[config.mk]
export PLATFORM = ihp-sg13g2
export DESIGN_NAME = pulse_scheduler
export DESIGN_NICKNAME = d
export VERILOG_FILES = /design/src/rtl/pulse_sched_pkg.sv /design/src/rtl/rr_arbiter.sv /design/src/rtl/pulse_scheduler.sv
export SDC_FILE = /design/constraint.sdc
export NUM_CORES = 1
export LEC_CHECK = 0
export BUFFER_PORTS_ARGS = -buffer_cell sg13g2_buf_4
export CAP_MARGIN = 20
export CORE_MARGIN = 24
export CORE_UTILIZATION = 55
export CTS_CLUSTER_DIAMETER = 150
export CTS_CLUSTER_SIZE = 7
export DETAILED_ROUTE_END_ITERATION = 6
export PLACE_DENSITY = 0.9
export SLEW_MARGIN = 25
export SYNTH_ARGS = -nofsm -noshare
export SYNTH_HDL_FRONTEND = slang
export SYNTH_SLANG_ARGS = --single-unit
[constraint.sdc]
create_clock -name clk -period 1.95 [get_ports clk]
set_clock_uncertainty 0.1 [all_clocks]
set_input_delay 0.39 -clock clk [delete_from_list [all_inputs] [get_ports clk]]
set_output_delay 0.39 -clock clk [all_outputs]
set_load 0.03 [all_outputs]
[src/rtl/pulse_sched_pkg.sv]
// Shared types, default channel configuration and helpers for the pulse scheduler.
package pulse_sched_pkg;

    typedef enum logic [1:0] {
        ST_IDLE  = 2'd0,
        ST_DELAY = 2'd1,
        ST_PULSE = 2'd2,
        ST_GAP   = 2'd3
    } state_t;

    localparam int DEF_WIDTH = 1;
    localparam int DEF_DELAY = 0;

    // Index of the set bit in a one-hot vector of up to 16 bits; 0 when empty.
    function automatic logic [3:0] onehot_to_idx(input logic [15:0] onehot);
        logic [3:0] idx;
        idx = '0;
        for (int i = 0; i < 16; i++) begin
            if (onehot[i]) begin
                idx = idx | 4'(i);
            end
        end
        return idx;
    endfunction

endpackage

[src/rtl/rr_arbiter.sv]
// Combinational round-robin pick: search starts one past the last grant and wraps.
module rr_arbiter
    import pulse_sched_pkg::*;
#(
    parameter  int NREQ  = 4,
    localparam int IDX_W = $clog2(NREQ)
) (
    input  logic [NREQ-1:0]  eligible,
    input  logic [IDX_W-1:0] last_idx,
    output logic [NREQ-1:0]  win_onehot,
    output logic [IDX_W-1:0] win_idx,
    output logic             valid
);

    logic [IDX_W-1:0] cand;

    always_comb begin
        win_onehot = '0;
        valid      = 1'b0;
        cand       = '0;
        for (int k = 1; k <= NREQ; k++) begin
            cand = IDX_W'((32'(last_idx) + k) % NREQ);
            if (!valid && eligible[cand]) begin
                valid            = 1'b1;
                win_onehot[cand] = 1'b1;
            end
        end
        win_idx = IDX_W'(onehot_to_idx(16'(win_onehot)));
    end

endmodule

[src/rtl/pulse_scheduler.sv]
// Shares one programmable delay/width pulse generator among NREQ requesters,
// arbitrated round-robin, with a per-owner completion strobe.
module pulse_scheduler
    import pulse_sched_pkg::*;
#(
    parameter  int NREQ    = 4,
    parameter  int WIDTH_W = 10,
    parameter  int DELAY_W = 4,
    parameter  int GAP     = 2,
    localparam int IDX_W   = $clog2(NREQ)
) (
    input  logic               clk,
    input  logic               rst,
    input  logic [NREQ-1:0]    req,
    input  logic               cfg_we,
    input  logic [IDX_W-1:0]   cfg_idx,
    input  logic [WIDTH_W-1:0] cfg_width,
    input  logic [DELAY_W-1:0] cfg_delay,
    output logic [NREQ-1:0]    grant,
    output logic [NREQ-1:0]    done,
    output logic               pulse_out,
    output logic               busy
);

    localparam int WD_MAX = (WIDTH_W > DELAY_W) ? WIDTH_W : DELAY_W;
    localparam int CNT_W  = (WD_MAX > 4) ? WD_MAX : 4;

    logic [WIDTH_W-1:0] width_tab [NREQ];
    logic [DELAY_W-1:0] delay_tab [NREQ];

    state_t             state_reg, state_next;
    logic [CNT_W-1:0]   cnt_reg, cnt_next;
    logic [WIDTH_W-1:0] width_reg, width_next;
    logic [NREQ-1:0]    grant_reg, grant_next;
    logic [NREQ-1:0]    done_reg, done_next;
    logic               pulse_reg, pulse_next;
    logic               busy_reg, busy_next;
    logic [IDX_W-1:0]   last_reg, last_next;

    logic [NREQ-1:0]    eligible;
    logic [NREQ-1:0]    win_onehot;
    logic [IDX_W-1:0]   win_idx;
    logic               win_valid;

    // A zero width masks the channel from arbitration.
    generate
        for (genvar gi = 0; gi < NREQ; gi++) begin : g_elig
            assign eligible[gi] = req[gi] && (width_tab[gi] != '0);
        end
    endgenerate

    rr_arbiter #(.NREQ(NREQ)) u_arb (
        .eligible   (eligible),
        .last_idx   (last_reg),
        .win_onehot (win_onehot),
        .win_idx    (win_idx),
        .valid      (win_valid)
    );

    // Out-of-range indices never match a channel, so they write nothing.
    always_ff @(posedge clk) begin
        for (int i = 0; i < NREQ; i++) begin
            if (rst) begin
                width_tab[i] <= WIDTH_W'(DEF_WIDTH);
                delay_tab[i] <= DELAY_W'(DEF_DELAY);
            end else if (cfg_we && (cfg_idx == IDX_W'(i))) begin
                width_tab[i] <= cfg_width;
                delay_tab[i] <= cfg_delay;
            end
        end
    end

    always_comb begin
        state_next = state_reg;
        cnt_next   = cnt_reg;
        width_next = width_reg;
        grant_next = grant_reg;
        last_next  = last_reg;
        done_next  = '0;
        case (state_reg)
            ST_IDLE: begin
                if (win_valid) begin
                    grant_next = win_onehot;
                    last_next  = win_idx;
                    width_next = width_tab[win_idx];
                    if (delay_tab[win_idx] != '0) begin
                        state_next = ST_DELAY;
                        cnt_next   = CNT_W'(delay_tab[win_idx]);
                    end else begin
                        state_next = ST_PULSE;
                        cnt_next   = CNT_W'(width_tab[win_idx]);
                    end
                end
            end
            ST_DELAY: begin
                if (cnt_reg == CNT_W'(1)) begin
                    state_next = ST_PULSE;
                    cnt_next   = CNT_W'(width_reg);
                end else begin
                    cnt_next = cnt_reg - CNT_W'(1);
                end
            end
            ST_PULSE: begin
                if (cnt_reg == CNT_W'(1)) begin
                    done_next  = grant_reg;
                    grant_next = '0;
                    if (GAP == 0) begin
                        state_next = ST_IDLE;
                        cnt_next   = '0;
                    end else begin
                        state_next = ST_GAP;
                        cnt_next   = CNT_W'(GAP);
                    end
                end else begin
                    cnt_next = cnt_reg - CNT_W'(1);
                end
            end
            ST_GAP: begin
                if (cnt_reg == CNT_W'(1)) begin
                    state_next = ST_IDLE;
                    cnt_next   = '0;
                end else begin
                    cnt_next = cnt_reg - CNT_W'(1);
                end
            end
            default: begin
                state_next = ST_IDLE;
                cnt_next   = '0;
                grant_next = '0;
            end
        endcase
        // Outputs are registered copies of what the next state implies.
        pulse_next = (state_next == ST_PULSE);
        busy_next  = (state_next != ST_IDLE);
    end

    always_ff @(posedge clk) begin
        if (rst) begin
            state_reg <= ST_IDLE;
            cnt_reg   <= '0;
            width_reg <= '0;
            grant_reg <= '0;
            done_reg  <= '0;
            pulse_reg <= 1'b0;
            busy_reg  <= 1'b0;
            last_reg  <= IDX_W'(NREQ - 1);
        end else begin
            state_reg <= state_next;
            cnt_reg   <= cnt_next;
            width_reg <= width_next;
            grant_reg <= grant_next;
            done_reg  <= done_next;
            pulse_reg <= pulse_next;
            busy_reg  <= busy_next;
            last_reg  <= last_next;
        end
    end

    assign grant     = grant_reg;
    assign done      = done_reg;
    assign pulse_out = pulse_reg;
    assign busy      = busy_reg;

endmodule
==> results of run 1 <==
-- cells in the mapped netlist, types with 6 or more instances --
master    count
and3_1        6
nor4_1        9
nand3_1      18
mux2_1       24
a21oi_1      23
o21ai_1      65
a221oi_1     10
nor2_1       34
a21o_1       24
a22oi_1      21
nand4_1      16
nor3_1       27
nand2_1      84
and2_1       21
inv_1        28
buf_1        33
dfrbpq_1     90
nor2b_1      19
-- per-layer routing --
metal	vias to the layer above	GRT usage, %	part of all wire [%]
Metal1	2527	-	-
Metal2	2368	23.4	47
Metal3	461	13.4	40
Metal4	9	1.47	13
Metal5	-	0	0.25
-- worst register-to-register path, delay by kind of cell (launching register included) --
kind                   cells  stage delay, ns
flip-flops                 1            0.18
AO/OA/AOI/OAI              4            0.53
buffers and inverters      7            0.76
AND/OR/NAND/NOR            4            0.58
-- cells by family (layout without fill, tap and decap cells) --
kind of cell	after synthesis	after routing	share of synthesized area [%]
DFF	90	90	48.1
AOI/OAI and AO/OA	143	143	16.1
xor gates and xnor gates	2	2	0.317
other	1	90	0.0792
buffers and inverters	70	232	5.72
and+or+nand+nor	256	256	24.9
muxes	24	24	4.75
-- area by class of cell --
cell class | instances | area [um2]
fillers | 659 | 4330
multi-input cells | 425 | 4290
flip-flops and latches | 90 | 4410
repair buffers | 181 | 1780
inverters | 28 | 154
clock inverters | 6 | 32.7
tie cells | 90 | 653
clock buffers | 17 | 392
-- timing repair --
| item | 4_1_cts | 5_1_grt |
|---|---|---|
| resized for setup | 20 | 20 |
| setup buffers | 15 | 15 |
| pin swaps | 21 | 34 |
| setup endpoints to repair | 27 | 29 |
-- report_power, final --
group          total [uW]  internal [uW]  switching (uW)
Sequential           2980           2830             149
Clock                1110            629             478
Combinational        1760            776             984
-- how the worst min path moves through the flow --
| stage | start | end | slack, ns | depth (start not counted) |
|---|---|---|---|---|
| 2_1_floorplan | delay_tab[0][1] | delay_tab[0][1] | 0.17 | 2 |
| 3_3_place_gp | grant[1] | done[1] | 0.18 | 1 |
| 3_5_place_dp | grant[0] | done[0] | 0.18 | 1 |
| 4_1_cts | cfg_delay[1] | delay_tab[1][1] | 0.11 | 3 |
| 5_1_grt | cfg_delay[1] | delay_tab[0][1] | 0.1 | 3 |
| 6_report | cfg_delay[1] | delay_tab[1][1] | 0.12 | 3 |
-- through the flow --
step	hold slack (ns)	setup slack (ns)	instances	cell area, um2
final	0.122	-0.318	837	11700
after global routing	0.0955	-0.397	837	11700
after CTS	0.114	-0.122	824	11500
after detailed placement	0.183	-0.178	786	10900
after global placement	0.177	-0.115	786	10900
after floorplan	0.172	0.00149	675	9810
==> impl_results.md, run 1 <==
* RR Startpoint: width_tab[1][7]
* Sequence of cells on the critical path: inv_1, nand4_1, buf_2, buf_1, a22oi_1, buf_2, o21ai_1, nor2_2, buf_1, buf_2, a22oi_1, nand4_1, buf_2, nor3_2, a21o_1
* Static leakage at 0.354 uW
* DR pass1 iterations at 5
* WL per Instance at 26.8 um
* Tap cells at 0
* Synth cell types at 31
* Worst Setup EP: cnt_reg[9]
* Die area at 0.0314 mm2
* Worst-path clk slew at 0.04 ns
* Post-CTS Hold Buffers at 0
* Core Region at 0.0160 mm2
* Crit path launch type: flip-flop
* Cell family contributing the most delay on the critical path: buffers and inverters
* Num Clock Sinks at 90
* CTS tree: done
* First-pass GRT wire length at 33300 um
* Setup Viol. Count Final at 25
* Most common cell after layout, fill and taps aside: buf_1
* Final hold violations at 0
* Maximum fanout along the worst path at 6
* # DRC at 0
* VDD IR-drop max at 0.00978 V
* Drt initial violations at 515
* Io pins at 33
* Synth Register Bits at 90
* Crit path depth at 15
* Vias in the first global route at 5056
* Slowest cell on crit path: o21ai_1
* CP startpoint: width_tab[1][7]
* Remaining antenna violation count at 0
* Final Routed Wirelength at 22400 um
* Crit path largest cell delay at 0.20 ns
* Initial antenna violation count at 0
* Maximum root-to-sink buffer count at 2
* Largest registers: width_tab x40, delay_tab x16
* Commonest cells after routing, fill and taps aside: 116 x buf_1, 90 x tiehi, 88 x dfrbpq_1, 82 x nand2_1, 65 x o21ai_1
* Failing checks: max-fanout violations, negative setup slack
* H-tree depth at 4
* DP Wirelength at 15700 um
* WL Metal4 at 2910 um
* PD cells at 499 mW/mm2
* Commonest register cell after synthesis: dfrbpq_1
* Nets at 856
* RSZ-0062 raised after global routing: yes
* Buf/Inv on CP at 7
* Die width at 177 um
* # rows at 33
* Worst-Margin Slew at 0.504 ns
* Critical path capture point type: flip-flop
* Overall routing resource usage at 9.25%
* Starting density of the core at 57.1%
* TNS Setup at -4.82 ns
* Num CTS Buffers at 17
* Largest net degree at the start of global routing at 17
* Share of the synthesized area in the top cell type at 48.1%
* Pwr Total at 5850 uW
* Max-fanout violation count at 1
* Final GP Congestion at 0.520
* FF-to-FF setup slack at -0.32 ns
* Clock Latency Late Sink at 0.34 ns
* Avg Inst Size Synth at 15.6 um2
* Top cell by count, worst path: buf_2
* Area growth, synth to finish at 27.9%
* Grt total ovfl at 0
* Vias/cell at 6.41
* Minimum clock period at 2.27 ns
* Worst hold path type: input port to flip-flop
* Top reg by flops: width_tab
* Crit Path Class: flip-flop to flip-flop
* Port Buffers at 32
* Cells on worst reg2reg path at 15
* Max reg flops at 40
* Final period utilization at 116%
* Yosys Warn Count at 1
* Metal3 WL at 8900 um
* Clk root buf: buf_4
* Post-synthesis sequential area ratio at 48.1%
* Die boundary height at 177 um
* Arrival @ worst endpoint at 2.39 ns
* Status: finished with violations
* Layout cell share with drive strength beyond 1 at 12.7%
* R2R Path End: cnt_reg[9]
* DR vias at 5365
* Final WS setup at -0.318 ns
* Critical path data required time at 2.07 ns
* Top cells by area, synth: dfrbpq_1 48%, nand2_1 6.7%, o21ai_1 6.4%
* Synthesized cell area at 0.00916 mm2
* Maximum clock rate at 0.441 GHz
* Final core utilization at 73.0%
* Maxcap violations at 0
* Ant diodes at 0
* Slew headroom at 79.9%
* Slew Viols, Final at 0
* Synth area leader: dfrbpq_1
* Syn Inst Count at 586
* WL Metal2 at 10500 um
Power figures use the tool's default switching activity.
==> run 2: changes to the inputs <==
GPL_TIMING_DRIVEN = 0   (was unset)
==> run 2 against run 1 <==
Compared with the run above: the run still ends with max-fanout violations, negative setup slack unresolved; clock power about the same; via count rose by 2.0%; critical path depth increased by 2; global-route usage grew 0.53 points; worst hold slack worse by 0.0016 ns; combinational power is 13% higher; critical endpoint is now cnt_reg[1]; highest routed layer unchanged.
==> impl_results.md, run 2 (synthesis results as in run 1) <==
* Status: finished with violations
* Failing checks: max-fanout violations, negative setup slack
* H-tree depth at 4 (unchanged)
* Num Clock Sinks at 90 (unchanged)
* Most common cell after layout, fill and taps aside: buf_1
* Sequence of cells on the critical path: nor4_2, nand4_1, buf_4, buf_1, buf_4, nand3_1, a21oi_2, a221oi_1, buf_4, buf_8, a21o_1, nand4_1, buf_2, buf_1, buf_2, nor4_2, nand2b_1
* Global routing's busiest layer: Metal2
* Routing usage on Metal3 at 13.9% (+0.45 points)
* Final GP Congestion at 0.506 (-2.7%)
* Metal2 Usage GRT at 25.9% (+2.5 points)
* Maximum root-to-sink buffer count at 2 (unchanged)
* Post-CTS Hold Buffers at 0 (unchanged)
* RR Startpoint: width_tab[1][4]
* PD cells at 515 mW/mm2 (+3.2%)
* Clock Latency Late Sink at 0.35 ns (about the same)
* Largest registers: width_tab x40, delay_tab x16
* Core Region at 0.0160 mm2 (unchanged)
* Area growth, synth to finish at 28.4%
* Layout cell share with drive strength beyond 1 at 13.9% (+1.2 points)
* Worst-path clk slew at 0.04 ns (about the same)
* Final WS setup at -0.595 ns (-0.277 ns)
* Die boundary height at 177 um (unchanged)
* Max reg flops at 40 (unchanged)
* Maximum clock rate at 0.393 GHz (-11%)
* DR pass1 iterations at 4 (-1)
* Num CTS Buffers at 17 (unchanged)
* Commonest cells after routing, fill and taps aside: 96 x buf_1, 90 x tiehi, 85 x dfrbpq_1, 79 x nand2_1, 65 x o21ai_1
* Minimum clock period at 2.55 ns (+0.277 ns)
* Io pins at 33 (unchanged)
* Top cell by count, worst path: buf_4
* Cells on worst reg2reg path at 17 (+2)
* Place WS at -0.712 ns (-0.534 ns)
* Die area at 0.0314 mm2 (unchanged)
* Worst-Margin Slew at 0.358 ns (-0.146 ns)
* CTS tree: done
* Slew headroom at 85.7% (+5.8 points)
* Switching part of the total power at 27.7% (+0.14 points)
* Initial antenna violation count at 0 (unchanged)
* DP Wirelength at 16700 um (+6.1%)
* Final period utilization at 131% (+14 points)
* Worst Setup EP: cnt_reg[1]
* Top reg by flops: width_tab
* VDD IR-drop max at 0.00655 V (-33%)
* Critical path data required time at 2.08 ns (about the same)
* Crit path depth at 17 (+2)
* Slowest cell on crit path: nand4_1
* Remaining antenna violation count at 0 (unchanged)
* Worst hold path type: input port to flip-flop
* Switching pwr at 1680 uW (+4.1%)
* Maxcap violations at 0 (unchanged)
* Die width at 177 um (unchanged)
* Vias/cell at 6.68 (+4.1%)
* Port Buffers at 30 (-6.3%)
* Starting density of the core at 57.1% (unchanged)
* Vias in the first global route at 5006 (-0.99%)
* Critical path capture point type: flip-flop
* Nets at 839 (-2.0%)
* Inst Count DP at 738 (-6.1%)
* Grt total ovfl at 0 (unchanged)
* Final Routed Wirelength at 23500 um (+5.0%)
* CP startpoint: width_tab[1][4]
* Final hold violations at 0 (unchanged)
* WL per Instance at 28.7 um (+7.2%)
* FF-to-FF setup slack at -0.60 ns (-0.28 ns)
* R2R Path End: cnt_reg[1]
* Static leakage at 0.355 uW (+0.43%)
* Overall routing resource usage at 9.77% (+0.53 points)
* TNS Setup at -9.22 ns (-4.40 ns)
* Clk network pwr share at 18.4% (-0.5 points)
* # DRC at 0 (unchanged)
* Final core utilization at 73.3% (+0.26 points)
* Setup Viol. Count Final at 23 (-8.0%)
* Slew Viols, Final at 0 (unchanged)
* Crit path launch type: flip-flop
* Layout Cells excl Fill at 820 (-2.0%)
* DR vias at 5474 (+2.0%)
* Maximum fanout along the worst path at 3 (-3)
* Part of the power in registers at 48.8% (-2.2 points)
* First-pass GRT wire length at 34700 um (+4.1%)
* P_int at 4380 uW (+3.3%)
* # rows at 33 (unchanged)
* Max-fanout violation count at 1 (unchanged)
* Combinational power share at 32.8% (+2.7 points)
* Crit Path Class: flip-flop to flip-flop
* Buf/Inv on CP at 8 (+1)
* RSZ-0062 raised after global routing: yes
* Clk root buf: buf_4
* Largest net degree at the start of global routing at 17 (unchanged)
* Drt initial violations at 474 (-8.0%)
* Tap cells at 0 (unchanged)
* Ant diodes at 0 (unchanged)
* Arrival @ worst endpoint at 2.68 ns (+0.29 ns)
* Crit path largest cell delay at 0.24 ns (+0.04 ns)
* Metal4 Use GR at 0.824% (-0.65 points)
* Cell family contributing the most delay on the critical path: simple AND/OR/NAND/NOR gates
-- run 2: changes by cell type in the layout (fill, tap and decap cells not counted), sizes merged --
cell  before  now
buf      198  181
-- run 2: worst min-delay path, cell delays in order --
cell and delay [ns]:
buf_4 0.07, nand2_1 0.04, o21ai_1 0.04
-- run 2: worst min path at each step --
stage / from / to / slack (ns) / depth (start not counted)
finish: cfg_width[5] / width_tab[1][5] / 0.12 / 3
global route: cfg_width[5] / width_tab[1][5] / 0.09 / 3
CTS: cfg_delay[3] / delay_tab[1][3] / 0.11 / 3
detailed placement: grant[0] / done[0] / 0.18 / 1
global placement: grant[1] / done[1] / 0.18 / 1
floorplan: delay_tab[0][1] / delay_tab[0][1] / 0.17 / 2
-- run 2: per-stage QoR --
stage / total power [uW] / hold slack (ns) / cell area, um2
after floorplan: 3990 / 0.172 / 9810
after global placement: 4300 / 0.178 / 10200
after detailed placement: 4450 / 0.184 / 10500
after CTS: 5740 / 0.107 / 11300
after global routing: 6310 / 0.0930 / 11800
final: 6060 / 0.120 / 11800
-- run 2: cell type report --
cell class	count	area (um2)
Multi-Input combinational cell	425	4290
Clock buffer	17	392
Tie cell	90	653
Sequential cell	90	4420
Clock inverter	6	32.7
Timing Repair Buffer	124	1410
Buffer	40	403
Fill cell	678	4290
Inverter	28	154
-- run 2: power groups by stage --
stage / combinational [uW] / sequential (uW) / clock, uW
after detailed placement: 1470 / 2980 / 0
after floorplan: 1030 / 2960 / 0
after CTS: 1660 / 2950 / 1120
final: 1990 / 2950 / 1110
after global placement: 1340 / 2960 / 0
after global routing: 2140 / 2970 / 1200
-- run 2: layer usage --
metal / up-vias / wire length [um]
Metal1: 2510 / -
Metal2: 2542 / 11600
Metal3: 416 / 9090
Metal4: 6 / 2780
Metal5: - / 24
-- run 2: repair_timing --
action	in CTS	in global routing
setup endpoints to repair	29	28
setup buffers	35	30
cloned	0	0
gates resized for setup	34	33
hold endpoints to repair	0	0
pin swaps	33	31
==> run 3: changes to the inputs <==
CORE_UTILIZATION = 45   (was 55)
PLACE_DENSITY = 0.78   (was 0.9)
==> run 3 against run 2 <==
Compared with the run above: the run still ends with max-fanout violations, negative setup slack unresolved; via count fell by 2.4%; maximum frequency is 9.5% higher; first-iteration DRC count fell by 6.5%; worst hold slack gained 0.054 ns; sequential cell count unchanged; worst setup slack better by 0.22 ns; largest cell class unchanged; count of clock-buffer cells in the layout unchanged; combinational power rose by 2%; clock power up 63%; sequential power hardly changed; final cell count is 0.49% higher; sequential share of layout area down 1.2 points.
==> impl_results.md, run 3 (synthesis results as in run 1) <==
* Io pins at 33 (unchanged)
* Final WS setup at -0.375 ns (+0.220 ns)
* Ant diodes at 0 (unchanged)
* Layout Cells excl Fill at 824 (+0.49%)
* Worst-Margin Slew at 0.419 ns (+0.0608 ns)
* Top reg by flops: width_tab
* Pwr Total at 6790 uW (+12%)
* Arrival @ worst endpoint at 2.38 ns (-0.30 ns)
* Largest registers: width_tab x40, delay_tab x16
* Final GP Congestion at 0.499 (-1.4%)
* Initial antenna violation count at 0 (unchanged)
* Grt total ovfl at 0 (unchanged)
* Worst-path clk slew at 0.03 ns (about the same)
* Critical path data required time at 2.00 ns (-0.08 ns)
* Static leakage at 0.575 uW (+62%)
* RSZ-0062 raised after global routing: yes
* Num CTS Buffers at 17 (unchanged)
* Commonest cells after routing, fill and taps aside: 100 x buf_1, 90 x tiehi, 83 x dfrbpq_1, 82 x nand2_1, 65 x o21ai_1
* DR vias at 5345 (-2.4%)
* Vias in the first global route at 4925 (-1.6%)
* # rows at 37 (+12%)
* Largest net degree at the start of global routing at 17 (unchanged)
* First-pass GRT wire length at 34400 um (-0.73%)
* Nets at 843 (+0.48%)
* Maxcap violations at 0 (unchanged)
* TNS Setup at -6.57 ns (+2.65 ns)
* Clock Latency Late Sink at 0.29 ns (-0.06 ns)
* Minimum clock period at 2.33 ns (-0.220 ns)
* Max-fanout violation count at 1 (unchanged)
* Starting density of the core at 45.9% (-11 points)
* Place WS at -0.719 ns (-0.00765 ns)
* Crit Path Class: flip-flop to flip-flop
* Final Routed Wirelength at 23100 um (-1.6%)
* Clk root buf: buf_8
* Most common cell after layout, fill and taps aside: buf_1
* Status: finished with violations
* Area growth, synth to finish at 32.7%
* Final hold violations at 0 (unchanged)
* DP Wirelength at 17000 um (+1.9%)
* Slew headroom at 83.3% (-2.4 points)
* Tap cells at 0 (unchanged)
* Die width at 191 um (+7.7%)
* WL per Instance at 28.1 um (-2.1%)
* Num Clock Sinks at 90 (unchanged)
* Cell family contributing the most delay on the critical path: simple AND/OR/NAND/NOR gates
* Die boundary height at 191 um (+7.7%)
* Crit path launch type: flip-flop
* Port Buffers at 30 (unchanged)
* Die area at 0.0364 mm2 (+16%)
* Worst hold path type: input port to flip-flop
* Final period utilization at 119% (-11 points)
* Overall routing resource usage at 8.38% (-1.4 points)
* Sequence of cells on the critical path: nor4_2, nand4_1, buf_4, a22oi_1, buf_8, nand2b_2, nand3_1, buf_8, buf_16, mux2_1, a21o_1, or3_1, buf_8, o21ai_1
* Maximum clock rate at 0.430 GHz (+9.5%)
* Design Area, Final at 0.0122 mm2 (+3.4%)
* VDD IR-drop max at 0.00841 V (+28%)
* Vias/cell at 6.49 (-2.8%)
* Buf/Inv on CP at 5 (-3)
* Area after DPL at 0.0105 mm2 (unchanged)
* Failing checks: max-fanout violations, negative setup slack
* Critical path capture point type: flip-flop
* DR pass1 iterations at 5 (+1)
* Remaining antenna violation count at 0 (unchanged)
* Crit path largest cell delay at 0.23 ns (about the same)
* Maximum root-to-sink buffer count at 2 (unchanged)
* # DRC at 0 (unchanged)
* Max reg flops at 40 (unchanged)
* Setup Viol. Count Final at 22 (-4.3%)
* Slowest cell on crit path: nand4_1
* Slew Viols, Final at 0 (unchanged)
* H-tree depth at 4 (unchanged)
* CTS tree: done
* Inst Count DP at 738 (unchanged)
* Maximum fanout along the worst path at 7 (+4)
* PD cells at 559 mW/mm2 (+8.5%)
* Core Region at 0.0199 mm2 (+24%)
* Drt initial violations at 443 (-6.5%)
* Top cell by count, worst path: buf_8
* Layout cell share with drive strength beyond 1 at 13.6% (-0.31 points)
-- run 3: changes by cell type in the layout (fill, tap and decap cells not counted), moves of 2 or more --
cell,change
nand2_2,-3
dfrbpq_1,-2
nand2_1,+3
buf_1,+4
buf_16,+18
dfrbpq_2,+2
buf_8,-18
-- run 3: final timing paths --
check,startpoint,to,slack (ns),depth (start not counted)
max,width_tab[1][3],cnt_reg[8],-0.38,14
max reg2reg,width_tab[1][3],cnt_reg[8],-0.38,14
min,cfg_width[4],width_tab[0][4],0.17,3
min reg2reg,grant[0],done[0],0.19,1
-- run 3: final cells by class --
type / count / area (um2)
Fill cell: 999 / 7780
Sequential cell: 90 / 4420
Multi-Input combinational cell: 425 / 4270
Timing Repair Buffer: 127 / 1480
Clock buffer: 17 / 749
Tie cell: 90 / 653
Buffer: 41 / 394
Inverter: 28 / 154
Clock inverter: 6 / 32.7
-- run 3: per-layer routing --
| layer | GRT usage (%) | wire, um |
|---|---|---|
| Metal5 | 0 | 55 |
| Metal4 | 0.761 | 2570 |
| Metal3 | 11.6 | 8780 |
| Metal2 | 22.5 | 11700 |
-- run 3: what timing repair did --
action	4_1_cts	5_1_grt
setup buffers	45	22
setup endpoints to repair	30	27
resized for setup	34	25
hold buffers	0	0
pin swaps	26	29
-- run 3: per-stage QoR --
stage          utilization (%)  hold slack, ns
3_5_place_dp              52.6           0.183
4_1_cts                   59.2           0.159
6_report                  61.0           0.175
3_3_place_gp              51.4           0.181
5_1_grt                   61.0           0.164
2_1_floorplan                -           0.172
-- run 3: where the power goes --
part / switching (uW) / internal (uW)
logic: 1090 / 939
registers: 113 / 2840
clock network: 577 / 1240
-- run 3: tightest hold or removal path, stage by stage --
cell	delay, ns
buf_4	0.07
nand2_1	0.04
o21ai_1	0.04
